**src/rtl/video_readback.sv**
```systemverilog
// video_readback: AXI read master that fetches a video frame back out of DDR3 in
// fixed 16-beat bursts and writes every beat into a downstream line buffer.
// Latency: one cycle from each accepted AXI read beat to buf_wr_en/buf_wr_data.
// Backpressure: a burst is only requested once buf_space >= 16; R is never stalled.
//
// Ports:
//   core_clk, ddr_rst       clock (rising edge) and asynchronous active-high reset
//   ddr_init_done, rd_en    calibration-done gate and level enable for readback
//   frame_start             one-cycle pulse, restart the frame at AXI_RADDR_BASE
//   buf_space               free words in the downstream buffer
//   axi_ar*, axi_r*         AXI read address / read data channels
//   buf_wr_en, buf_wr_data  registered write port into the downstream buffer
//   frame_done              one-cycle pulse with the last buffer write of a frame
//   rd_err                  sticky burst-length error
//
// Optional: define VIDEO_READBACK_LEN_CHECK_EN to enable the burst-length checker;
// without it rd_err is tied low.

module video_readback #(
    parameter int                         CTRL_ADDR_WIDTH = 28,
    parameter int                         MEM_DQ_WIDTH    = 32,
    parameter logic [CTRL_ADDR_WIDTH-1:0] AXI_RADDR_BASE  = '0,
    parameter logic [CTRL_ADDR_WIDTH-1:0] BURST_ADDR_STEP = CTRL_ADDR_WIDTH'(128),
    parameter logic [15:0]                FRAME_BURSTS    = 16'd4096,
    parameter int                         BUF_DEPTH_AW    = 10
) (
    input  logic                         core_clk,
    input  logic                         ddr_rst,
    input  logic                         ddr_init_done,
    input  logic                         rd_en,
    input  logic                         frame_start,
    input  logic [BUF_DEPTH_AW-1:0]      buf_space,
    output logic [CTRL_ADDR_WIDTH-1:0]   axi_araddr,
    output logic [3:0]                   axi_arlen,
    output logic                         axi_arvalid,
    input  logic                         axi_arready,
    input  logic [MEM_DQ_WIDTH*8-1:0]    axi_rdata,
    input  logic                         axi_rvalid,
    input  logic                         axi_rlast,
    output logic                         buf_wr_en,
    output logic [MEM_DQ_WIDTH*8-1:0]    buf_wr_data,
    output logic                         frame_done,
    output logic                         rd_err
);

    localparam int DW = MEM_DQ_WIDTH * 8;

    typedef enum logic [3:0] {
        S_IDLE       = 4'b0001,
        S_WAIT_SPACE = 4'b0010,
        S_READ_ADDR  = 4'b0100,
        S_READ_DATA  = 4'b1000
    } state_t;

    state_t                       r_state;
    state_t                       w_next;
    logic [15:0]                  r_idx;
    logic                         r_pending;
    logic                         r_buf_wr_en;
    logic [DW-1:0]                r_buf_wr_data;
    logic                         r_frame_done;
    logic                         w_arvalid;
    logic                         w_beat;
    logic                         w_burst_done;
    logic                         w_last_burst;
    logic                         w_space_ok;
    logic                         w_in_read;
    logic [CTRL_ADDR_WIDTH-1:0]   w_araddr;

    assign w_beat       = (r_state == S_READ_DATA) && axi_rvalid;
    assign w_burst_done = w_beat && axi_rlast;
    assign w_last_burst = (r_idx == FRAME_BURSTS - 16'd1);
    assign w_space_ok   = (buf_space >= BUF_DEPTH_AW'(16));
    assign w_in_read    = (r_state == S_READ_ADDR) || (r_state == S_READ_DATA);
    // Wraps modulo 2^CTRL_ADDR_WIDTH by construction of the operand widths.
    assign w_araddr     = AXI_RADDR_BASE + CTRL_ADDR_WIDTH'(r_idx) * BURST_ADDR_STEP;

    always_ff @(posedge core_clk or posedge ddr_rst) begin
        if (ddr_rst) begin
            r_state <= S_IDLE;
        end else begin
            r_state <= w_next;
        end
    end

    always_comb begin
        w_next    = r_state;
        w_arvalid = 1'b0;
        case (r_state)
            S_IDLE: begin
                if (ddr_init_done && rd_en) w_next = S_WAIT_SPACE;
            end
            S_WAIT_SPACE: begin
                if (!rd_en)                           w_next = S_IDLE;
                else if (ddr_init_done && w_space_ok) w_next = S_READ_ADDR;
            end
            S_READ_ADDR: begin
                w_arvalid = 1'b1;
                if (axi_arready) w_next = S_READ_DATA;
            end
            S_READ_DATA: begin
                // rd_en is deliberately ignored here: a burst always runs to rlast.
                if (w_burst_done) w_next = S_WAIT_SPACE;
            end
            default: w_next = S_IDLE;
        endcase
    end

    // Burst index and deferred restart. A restart requested while a burst is
    // outstanding is held in r_pending and applied when that burst completes.
    always_ff @(posedge core_clk or posedge ddr_rst) begin
        if (ddr_rst) begin
            r_idx     <= '0;
            r_pending <= 1'b0;
        end else if (w_burst_done) begin
            r_pending <= 1'b0;
            if (r_pending || frame_start || w_last_burst) r_idx <= '0;
            else                                          r_idx <= r_idx + 16'd1;
        end else if (frame_start) begin
            if (w_in_read) r_pending <= 1'b1;
            else           r_idx     <= '0;
        end
    end

    // frame_done is registered alongside the last buffer write so they coincide;
    // any restart (pending or same-cycle) suppresses it.
    always_ff @(posedge core_clk or posedge ddr_rst) begin
        if (ddr_rst) begin
            r_buf_wr_en   <= 1'b0;
            r_buf_wr_data <= '0;
            r_frame_done  <= 1'b0;
        end else begin
            r_buf_wr_en  <= w_beat;
            r_frame_done <= w_burst_done && w_last_burst && !r_pending && !frame_start;
            if (w_beat) r_buf_wr_data <= axi_rdata;
        end
    end

    assign axi_arvalid = w_arvalid;
    assign axi_arlen   = w_arvalid ? 4'hf : 4'h0;
    assign axi_araddr  = w_arvalid ? w_araddr : '0;
    assign buf_wr_en   = r_buf_wr_en;
    assign buf_wr_data = r_buf_wr_data;
    assign frame_done  = r_frame_done;

`ifdef VIDEO_READBACK_LEN_CHECK_EN
    // r_beat_cnt holds the number of beats already received in this burst, so
    // the current beat is the 16th exactly when it reads 15.
    logic [4:0] r_beat_cnt;
    logic       r_rd_err;

    always_ff @(posedge core_clk or posedge ddr_rst) begin
        if (ddr_rst) begin
            r_beat_cnt <= '0;
            r_rd_err   <= 1'b0;
        end else if (w_beat) begin
            if (axi_rlast) begin
                r_beat_cnt <= '0;
                if (r_beat_cnt != 5'd15) r_rd_err <= 1'b1;
            end else begin
                if (r_beat_cnt == 5'd15) r_rd_err <= 1'b1;
                r_beat_cnt <= r_beat_cnt + 5'd1;
            end
        end
    end

    assign rd_err = r_rd_err;
`else
    assign rd_err = 1'b0;
`endif

endmodule

```
**config.mk**
```make
export PLATFORM = asap7
export DESIGN_NAME = video_readback
export DESIGN_NICKNAME = d
export VERILOG_FILES = /design/src/rtl/video_readback.sv
export SDC_FILE = /design/constraint.sdc
export NUM_CORES = 1
export LEC_CHECK = 0
export BUFFER_PORTS_ARGS = -buffer_cell BUFx2_ASAP7_75t_R
export CORE_ASPECT_RATIO = 0.7
export CORE_MARGIN = 2.5
export CORE_UTILIZATION = 46
export CORNER = TC
export CTS_CLUSTER_DIAMETER = 20
export CTS_CLUSTER_SIZE = 14
export DETAILED_ROUTE_END_ITERATION = 8
export PLACE_DENSITY = 0.87
export SETUP_SLACK_MARGIN = 2.0
export SLEW_MARGIN = 5
export SYNTH_ARGS = -nofsm -noshare
export SYNTH_HDL_FRONTEND = slang
export SYNTH_SLANG_ARGS = --single-unit
export TNS_END_PERCENT = 5
```
**constraint.sdc**
```tcl
# times in ps, capacitances in fF
create_clock -name core_clk -period 1360 [get_ports core_clk]
set_input_delay 408 -clock core_clk [delete_from_list [all_inputs] [get_ports core_clk]]
set_output_delay 408 -clock core_clk [all_outputs]
set_load 5 [all_outputs]
```
==> metrics.txt, run 1 <==
RSZ-0062 raised after global routing=no; crit path DAT=416 ps; terminus of the critical flop-to-flop path=buf_wr_data[195]; number of synthesized register bits=279; slowest stage cell, crit path=OR4x1; ANT nets after route=0; fmax=between 1000 and 1500 MHz; CTS Root Cell=BUFx8; largest net degree at the start of global routing=138; worst vdd ir=roughly 2.5 mV; DP HPWL=between 4 and 5 mm; worst-skew pair later-pin latency=91 ps; CP endpoint=axi_arvalid; I/O Pins=566; Async S/R FF share, synth=1.00; failing checks=slew limit; DRT Wirelength=approximately 5.8 mm; Slew Viols, Final=16; CP Cell Sequence=INVx1 -> OR4x1 -> INVx1 -> BUFx2; clock sink total=279; most frequent cells after synthesis=DFFASRHQNx1 (279), INVx1 (275), AO21x1 (269); final worst-path cycle share=0.606; core area=around 400 µm²; setup tns final=0 ps; Mapped Cells=around 1300; diode count=0; Avg WL per Cell=2.68 µm; post-route cell area=242 µm²; worst reg-to-reg path cell count=6; H-tree levels=1; CTS-repair resized insts=0; outcome=complete, but fails checks; register area share after synthesis=0.570; CTS Buf Count=23; first-pass GRT wire length=8.37 mm; post-synth top area cell=DFFASRHQNx1; Port Buffers=548; M4 WL=1.05 mm; DP Cell Count=2146; Setup crit end kind=output pin; post-synth cell types=28; CTS clock-pin slew for the worst setup and hold paths=13 ps; Vias=between 10000 and 15000; Synth area leaders=DFFASRHQNx1 (57%), OA21x2 (14%), AO21x1 (13%); CTS tree=built; iteration count of the initial detailed-routing pass=4; post-synth top area share=0.570; M3 WL=2.47 mm; CP Max Fanout=18; crit path kind=flop to output pin; final hold vios=0; Overflow after GRT=0; Post-DP Area=between 200 and 250 µm²; Crit path top cell by count=INVx1; GRT Util Overall=0.105; Die H=between 20 and 25 µm; row count=61; die area=between 600 and 700 µm²; buffer and inverter count on the worst path=3; P per Cell Area=5680 nW/µm²; CP required=952 ps; number of cells on the critical path=4; Synth warnings=1; worst reg2reg path startpoint=r_state[3]; Worst Hold Class=flop to flop; worst relative slew slack=-0.0230; Hold-fix buffers, CTS=0; Max Buffers Root-to-Sink=3; CP max stage delay=109 ps; area grow syn2layout=30.5%; area of the mapped netlist=between 150 and 200 µm²; GPL Wtd Cong=0.575; DR vias/cell=6.90; Max Cap Viol=0; detailed-route DRC error count=0; fraction of final layout cells sized beyond drive strength 1=0.428; Final Critical Period=approximately 820 ps; R2R Setup Slk=slightly below 900 ps; # setup viols final=0; fin cells=about 2200; Worst Clk Skew=8.68 ps; cell with the most instances after synthesis=DFFASRHQNx1; vias in the first global route=roughly 14000; Startpoint Class=flop; Initial DRC Count=between 600 and 700; Die X=29.0 µm; Nets=2324; CP top delay family=buffers and inverters; worst setup path startpoint=r_state[3]; Primary FF master, synth=DFFASRHQNx1; DRT M2 WL=between 1 and 1.5 mm; Initial Util=0.471; leakage power=165 nW; Syn Area/Cell=0.144 µm²; Slew @ Worst Pin=327 ps; postcts setup bufs=0
==> layout make-up <==
type	count	area (µm²)
Sequential cell	279	106
Fill cell	1789	152
Tap cell	122	3.56
Timing Repair Buffer	557	41.5
Multi-Input combinational cell	622	59.6
Clock buffer	24	7.01
Inverter	275	12.1
Tie cell	292	12.8
==> cell families after synthesis <==
kind of cell | count (synthesis) | share of synthesized area
simple gates | 68 | 0.0342
flops | 279 | 0.570
other cells | 2 | 0.000471
buf+inv | 386 | 0.109
xor+xnor | 6 | 0.00518
compound gates | 548 | 0.282
==> per-layer routing <==
metal,up-vias,track usage,share of wire
M1,5309,-,-
M2,7697,0.187,0.26
M7,-,0,0
M5,2,0.0799,0.14
M6,0,0,0.00069
M3,1506,0.188,0.42
M4,456,0.0740,0.18
==> cells in the final DEF, fill, tap and decap left out, types with 2 or more instances in the layout <==
cell type and n:
AND2x2 10, AND3x1 5, AND4x1 2, AO21x1 269
BUFx16f 20, BUFx2 548, BUFx3 2, BUFx6f 6
BUFx8 3, DFFASRHQNx1 279, INVx1 274, NAND2x1 8
NOR2x1 18, OA211x2 9, OA21x2 260, OAI21x1 9
OR2x2 4, OR3x1 5, OR4x1 8, OR4x2 3
TIEHIx1 279, TIELOx1 13, XNOR2x2 2, XOR2x2 4
==> worst reg2reg max path, stage by stage (launching register included) <==
cell and delay, ps:
DFFASRHQNx1 79, INVx1 38, AND4x1 45, BUFx6f 41, BUFx6f 109, AO21x1 112, OA21x2 23
==> worst min path at each step <==
stage               from         to  depth (start not counted)
2_1_floorplan  r_pending  r_pending                          2
3_3_place_gp   r_pending  r_pending                          2
3_5_place_dp   r_pending  r_pending                          2
4_1_cts        r_pending  r_pending                          2
5_1_grt        r_pending  r_pending                          2
6_report       r_pending  r_pending                          2
==> flip-flops by register name (all words and copies together) (netlist names) <==
signal       flops
buf_wr_data    256
buf_wr_en        1
frame_done       1
r_idx           16
r_pending        1
r_state          4
==> per-stage QoR <==
| stage | setup WS (ps) | utilization | hold WS, ps | power (mW) |
|---|---|---|---|---|
| floorplan | 421 | - | 72.1 | 0.996 |
| detailed placement | 577 | 0.596 | 74.9 | 1.19 |
| global route | 516 | 0.615 | 76.9 | 1.42 |
| global placement | 577 | 0.596 | 73.5 | 1.18 |
| CTS | 532 | 0.614 | 74.9 | 1.38 |
| finish | 536 | 0.615 | 74.4 | 1.38 |
==> power breakdown <==
part	total [mW]	switching (mW)	internal [mW]
logic	0.750	0.425	0.325
clock network	0.194	0.0854	0.108
registers	0.431	0.0372	0.394
total	1.38	0.548	0.827
Note: power is estimated with default switching activity, not from simulation.
==> run 2, diff against run 1 <==
--- a/config.mk
+++ b/config.mk
@@ -8,12 +8,12 @@
 export BUFFER_PORTS_ARGS = -buffer_cell BUFx2_ASAP7_75t_R
 export CORE_ASPECT_RATIO = 0.7
 export CORE_MARGIN = 2.5
-export CORE_UTILIZATION = 46
+export CORE_UTILIZATION = 51
 export CORNER = TC
 export CTS_CLUSTER_DIAMETER = 20
 export CTS_CLUSTER_SIZE = 14
 export DETAILED_ROUTE_END_ITERATION = 8
-export PLACE_DENSITY = 0.87
+export PLACE_DENSITY = 0.91
 export SETUP_SLACK_MARGIN = 2.0
 export SLEW_MARGIN = 5
 export SYNTH_ARGS = -nofsm -noshare
==> constraint.sdc (replaced) <==
# times in ps, capacitances in fF
create_clock -name core_clk -period 759 [get_ports core_clk]
set_input_delay 227.7 -clock core_clk [delete_from_list [all_inputs] [get_ports core_clk]]
set_output_delay 227.7 -clock core_clk [all_outputs]
set_load 5 [all_outputs]
==> run 2 against run 1 <==
  * The flow now finishes without violations
  * Clock power up 79%
  * Global-route usage is 0.89 points higher
  * Combinational power up 80%
  * Flip-flop and latch count did not move
  * Utilization increased by 6.9 points
  * Critical path depth did not move
  * Power rose by 80%
  * Sequential power up 80%
  * Final cell count barely moved
  * Worst hold slack better by 3.2 ps
  * Sequential share of layout area decreased by 0.19 points
  * Count of clock-buffer cells in the layout unchanged
==> metrics.txt, run 2 (synthesis gave the netlist of run 1 again) <==
Slew Viols, Final=0 (was 16); Int Pwr=1.48 mW (was 0.827 mW); Avg WL per Cell=2.70 µm (was 2.68 µm); clock power share=0.140 (was 0.141); detailed-route DRC error count=0 (unchanged); Sequential Power Share=0.313 (was 0.314); CP max stage delay=110 ps (was 109 ps); Slew @ Worst Pin=306 ps (was 327 ps); final hold vios=0 (unchanged); CTS clock-pin slew for the worst setup and hold paths=13 ps (about the same); fmax=between 1500 and 2000 MHz; Die X=27.8 µm (was 29.0 µm); worst relative slew slack=0.0436 (was -0.0230); Startpoint Class=flop (unchanged); global route hottest layer=M3 (unchanged); Final Critical Period=649 ps; M3 WL=2.52 mm (was 2.47 mm); Setup crit end kind=output pin (unchanged); diode count=0 (unchanged); row count=58 (was 61); Vias=15093 (was 14970); worst reg2reg path startpoint=r_state[3] (unchanged); # fillers=1589 (was 1789); Max Buffers Root-to-Sink=3 (unchanged); net switching power=0.986 mW (was 0.548 mW); Port Buffers=548 (unchanged); ANT nets after route=0 (unchanged); grt M4 use=0.0827 (was 0.0740); crit path kind=flop to output pin (unchanged); outcome=completed (was complete, but fails checks); CP Max Fanout=18 (unchanged); DP HPWL=4.49 mm (was 4.46 mm); worst reg-to-reg path cell count=6 (unchanged); Sw Share=0.399 (was 0.398); Max Cap Viol=0 (unchanged); area grow syn2layout=31.1% (was 30.5%); Nets=2328 (was 2324); clock sink total=279 (unchanged); H-tree levels=1 (unchanged); I/O Pins=566 (unchanged); core area=356 µm² (was 394 µm²); postcts setup bufs=0 (unchanged); R2R Setup Slk=322 ps (was 892 ps); crit path DAT=422 ps (was 416 ps); Multi-input gate area=59.6 µm² (unchanged); slowest stage cell, crit path=OR4x1 (unchanged); Crit path top cell by count=INVx1 (unchanged); max reg flops=256 (unchanged); DRT Wirelength=5.85 mm (was 5.81 mm); DRT M2 WL=1.42 mm (was 1.49 mm); leakage power=167 nW (was 165 nW); P per Cell Area=10200 nW/µm² (was 5680 nW/µm²); M2 usage=0.197 (was 0.187); Overflow after GRT=0 (unchanged); iteration count of the initial detailed-routing pass=5 (was 4); CTS tree=built (unchanged); RSZ-0062 raised after global routing=no (unchanged); CTS Buf Count=23 (unchanged); largest net degree at the start of global routing=161 (was 138); worst setup path startpoint=r_state[3] (unchanged); Hold-fix buffers, CTS=0 (unchanged); Worst Clk Skew=9.71 ps (was 8.68 ps); fraction of final layout cells sized beyond drive strength 1=0.429 (was 0.428); DR vias/cell=6.96 (was 6.90); # setup viols final=0 (unchanged); commonest cells after routing, fill and taps aside=BUFx2 (548), DFFASRHQNx1 (279), TIEHIx1 (279) (unchanged); final setup margin=110 ps (was 536 ps); Worst Hold Class=flop to flop (unchanged); M4 WL=1.11 mm (was 1.05 mm); worst vdd ir=4.15 mV (was 2.51 mV); part of the power in combinational logic=0.547 (was 0.545); final worst-path cycle share=0.855; CP required=531 ps (was 952 ps); Initial DRC Count=614 (was 605); CTS-repair resized insts=0 (unchanged); CTS Root Cell=BUFx8 (unchanged); Global Route M3 Usage=0.211 (was 0.188); CP Cell Sequence=INVx1 -> OR4x1 -> INVx1 -> BUFx2 (unchanged); pre-CTS setup slack=205 ps (was 577 ps); Die H=21.0 µm (was 21.8 µm); GPL Wtd Cong=0.569 (was 0.575); setup tns final=0 ps (unchanged); first-pass GRT wire length=8.32 mm (was 8.37 mm); GRT Util Overall=0.114 (was 0.105); hold_sp=r_pending (unchanged); most common cell after layout, fill and taps aside=BUFx2 (unchanged); vias in the first global route=13929 (was 14030); die area=583 µm² (was 633 µm²); WHS Endpoint=r_pending (unchanged); worst-skew pair later-pin latency=92 ps (was 91 ps); Initial Util=0.522 (was 0.471); hold path cells=2 (unchanged); terminus of the critical flop-to-flop path=buf_wr_data[209] (was buf_wr_data[195]); register area=106 µm² (unchanged)
run 2: area by class of cell:
type | instances | share of cell area
Tap cell | 116 | 0.0139
Sequential cell | 279 | 0.435
Timing Repair Buffer | 561 | 0.175
Tie cell | 292 | 0.0525
Inverter | 275 | 0.0498
Multi-Input combinational cell | 622 | 0.245
Clock buffer | 24 | 0.0288
run 2: how the worst max path moves through the flow:
| stage | endpoint | cells past startpoint |
|---|---|---|
| 3_3_place_gp | buf_wr_data[200] | 4 |
| 5_1_grt | axi_arlen[1] | 4 |
| 4_1_cts | axi_arvalid | 4 |
| 6_report | axi_arlen[1] | 4 |
| 2_1_floorplan | r_state[0] | 1 |
| 3_5_place_dp | buf_wr_data[167] | 4 |
run 2: critical path: cells and delay by family (launching register included):
family / cells / cell delay [ps]
buffers and inverters: 3 / 139
flip-flops: 1 / 78
AND/OR/NAND/NOR: 1 / 110
run 2: power by group through the flow:
stage                     clock network, mW  registers (mW)  logic [mW]
after floorplan                           0           0.770        1.01
after global placement                    0           0.778        1.33
after detailed placement                  0           0.782        1.35
after CTS                             0.348           0.775        1.36
after global routing                  0.360           0.783        1.40
final                                 0.347           0.774        1.35
run 2: stage by stage:
| step | cells | hold slack, ps | util | total power [mW] | area, µm² |
|---|---|---|---|---|---|
| detailed placement | 2142 | 77.3 | 0.660 | 2.13 | 235 |
| finish | 2169 | 77.6 | 0.684 | 2.47 | 243 |
| global route | 2169 | 79.6 | 0.684 | 2.54 | 243 |
| global placement | 2142 | 74.8 | 0.660 | 2.11 | 235 |
| CTS | 2166 | 77.0 | 0.680 | 2.48 | 242 |
| floorplan | 1579 | 72.1 | - | 1.78 | 198 |
run 2: metal layers:
layer  share of wire  vias to the layer above
M7                 0                        -
M6                 0                        0
M1                 -                     5317
M5              0.14                        6
M3              0.43                     1632
M2              0.24                     7669
M4              0.19                      469
==> run 3, diff against run 2 <==
--- a/config.mk
+++ b/config.mk
@@ -8,12 +8,12 @@
 export BUFFER_PORTS_ARGS = -buffer_cell BUFx2_ASAP7_75t_R
 export CORE_ASPECT_RATIO = 0.7
 export CORE_MARGIN = 2.5
-export CORE_UTILIZATION = 51
+export CORE_UTILIZATION = 53
 export CORNER = TC
 export CTS_CLUSTER_DIAMETER = 20
 export CTS_CLUSTER_SIZE = 14
 export DETAILED_ROUTE_END_ITERATION = 8
-export PLACE_DENSITY = 0.91
+export PLACE_DENSITY = 0.93
 export SETUP_SLACK_MARGIN = 2.0
 export SLEW_MARGIN = 5
 export SYNTH_ARGS = -nofsm -noshare
==> constraint.sdc (replaced) <==
# times in ps, capacitances in fF
create_clock -name core_clk -period 800 [get_ports core_clk]
set_input_delay 240 -clock core_clk [delete_from_list [all_inputs] [get_ports core_clk]]
set_output_delay 240 -clock core_clk [all_outputs]
set_load 5 [all_outputs]
==> run 3 against run 2 <==
  * The flow now finishes with violations (slew limit)
  * Die area decreased by 3.0%
  * Clock power decreased by 5%
  * Wire length up 0.53%
  * Final area fell by 0.35%
  * Critical path depth stayed put
  * Critical path type unchanged
  * Flip-flop and latch count stayed put
  * Non-clock buffer count fell by 3
  * Clock skew shrank 1.9 ps
==> metrics.txt, run 3 (synthesis gave the netlist of run 1 again) <==
outcome=complete, but fails checks (was completed); failing checks=slew limit; CTS Root Cell=BUFx8 (unchanged); Die H=20.7 µm (was 21.0 µm); Global Route M3 Usage=0.225 (was 0.211); part of the power in combinational logic=0.547 (about the same); Startpoint Class=flop (unchanged); Port Buffers=548 (unchanged); buffer and inverter count on the worst path=3 (unchanged); crit path kind=flop to output pin (unchanged); CP top delay family=buffers and inverters (unchanged); clock power share=0.140 (about the same); Crit path top cell by count=INVx1 (unchanged); detailed-route DRC error count=0 (unchanged); Sequential Power Share=0.313 (about the same); Overflow after GRT=0 (unchanged); Hold-fix buffers, CTS=0 (unchanged); Setup crit end kind=output pin (unchanged); CP Max Fanout=18 (unchanged); # setup viols final=0 (unchanged); DP HPWL=4.50 mm (was 4.49 mm); commonest cells after routing, fill and taps aside=BUFx2 (548), DFFASRHQNx1 (279), TIEHIx1 (279) (unchanged); Max Buffers Root-to-Sink=3 (unchanged); Initial DRC Count=610 (was 614); first-pass GRT wire length=8.41 mm (was 8.32 mm); CTS tree=built (unchanged); RSZ-0062 raised after global routing=no (unchanged); final setup margin=148 ps (was 110 ps); CP max stage delay=107 ps (was 110 ps); final worst-path cycle share=0.815; H-tree levels=1 (unchanged); worst relative slew slack=-0.131 (was 0.0436); clock sink total=279 (unchanged); CTS clock-pin slew for the worst setup and hold paths=13 ps (about the same); Post-DP Area=235 µm² (about the same); leakage power=166 nW (was 167 nW); Worst Hold Class=flop to flop (unchanged); Slew Viols, Final=57 (was 0); P per Cell Area=9670 nW/µm² (was 10200 nW/µm²); post-route core utilization=0.707 (was 0.684); Avg WL per Cell=2.72 µm (was 2.70 µm); I/O Pins=566 (unchanged); slowest stage cell, crit path=OR4x1 (unchanged); grt M4 use=0.0864 (was 0.0827); most common cell after layout, fill and taps aside=BUFx2 (unchanged); row count=57 (was 58); Int Pwr=1.41 mW (was 1.48 mW); iteration count of the initial detailed-routing pass=4 (was 5); final hold vios=0 (unchanged); fraction of final layout cells sized beyond drive strength 1=0.428 (was 0.429); DR vias/cell=7.02 (was 6.96); net switching power=0.937 mW (was 0.986 mW); GPL Wtd Cong=0.575 (was 0.569); Worst Clk Skew=7.78 ps (was 9.71 ps); Nets=2325 (was 2328); die area=565 µm² (was 583 µm²); CTS-repair resized insts=0 (unchanged); largest net degree at the start of global routing=157 (was 161); vias in the first global route=14019 (was 13929); global route hottest layer=M3 (unchanged); ANT nets after route=0 (unchanged); CTS Buf Count=23 (unchanged); fmax=1530 MHz; Final Critical Period=652 ps; DRT Wirelength=5.89 mm (was 5.85 mm); worst vdd ir=3.45 mV (was 4.15 mV); Sw Share=0.400 (was 0.399); GRT Util Overall=0.118 (was 0.114); diode count=0 (unchanged); max reg flops=256 (unchanged); worst-skew pair later-pin latency=89 ps (was 92 ps); Die X=27.4 µm (was 27.8 µm); M2 usage=0.194 (was 0.197); CP Cell Sequence=INVx1 -> OR4x1 -> INVx1 -> BUFx2 (unchanged); core area=343 µm² (was 356 µm²); postcts setup bufs=0 (unchanged); Slew @ Worst Pin=362 ps (was 306 ps); setup tns final=0 ps (unchanged); Initial Util=0.541 (was 0.522); Vias=15183 (was 15093); CP required=560 ps (was 531 ps); crit path DAT=412 ps (was 422 ps); Max Cap Viol=0 (unchanged); pre-CTS setup slack=226 ps (was 205 ps); area grow syn2layout=30.6% (was 31.1%); post-route cell area=243 µm² (about the same)
-- run 3: power by group through the flow --
stage                     Combinational, mW  Sequential (mW)  Clock (mW)
after floorplan                       0.962            0.732           0
after global placement                 1.26            0.738           0
after detailed placement               1.28            0.741           0
after CTS                              1.29            0.735       0.328
after global routing                   1.33            0.742       0.341
final                                  1.28            0.734       0.328
-- run 3: per-layer routing --
metal | wire length (µm) | vias to the layer above | share of wire
M6 | 0 | 0 | 0
M2 | 1400 | 7804 | 0.24
M5 | 776 | 4 | 0.13
M4 | 1070 | 492 | 0.18
M3 | 2640 | 1572 | 0.45
M1 | - | 5311 | -
M7 | 0 | - | 0
-- run 3: area by class of cell --
class                      instances  area, µm²
fill                            1461        101
timing repair buffer             558       41.9
sequential                       279        106
clock buffer                      24       7.01
inverter                         275       12.1
tie                              292       12.8
tap                              114       3.32
multi-input combinational        622       59.6
-- run 3: stage by stage --
step	power (mW)	std cells	hold WS, ps
global placement	2.00	2138	75.2
global route	2.41	2164	80.7
detailed placement	2.02	2138	75.5
CTS	2.35	2162	77.1
finish	2.34	2164	79.4
floorplan	1.69	1579	72.1
-- run 3: worst paths after layout --
| check | startpoint | to | slack (ps) | cells past startpoint |
|---|---|---|---|---|
| max | r_state[3] | axi_arlen[0] | 148 | 4 |
| min | r_idx[7] | r_idx[7] | 79 | 2 |
| max reg2reg | r_state[3] | buf_wr_data[85] | 377 | 5 |
| min reg2reg | r_idx[7] | r_idx[7] | 79 | 2 |
| max in group asynchronous | ddr_rst | buf_wr_data[7] | 421 | 3 |
| min in group asynchronous | ddr_rst | buf_wr_data[203] | 181 | 2 |
-- run 3: worst min-delay path: cells and delay by family (launching register included) --
family	cells	cell delay (ps)
simple gates	1	15
compound gates	1	11
flops	1	66
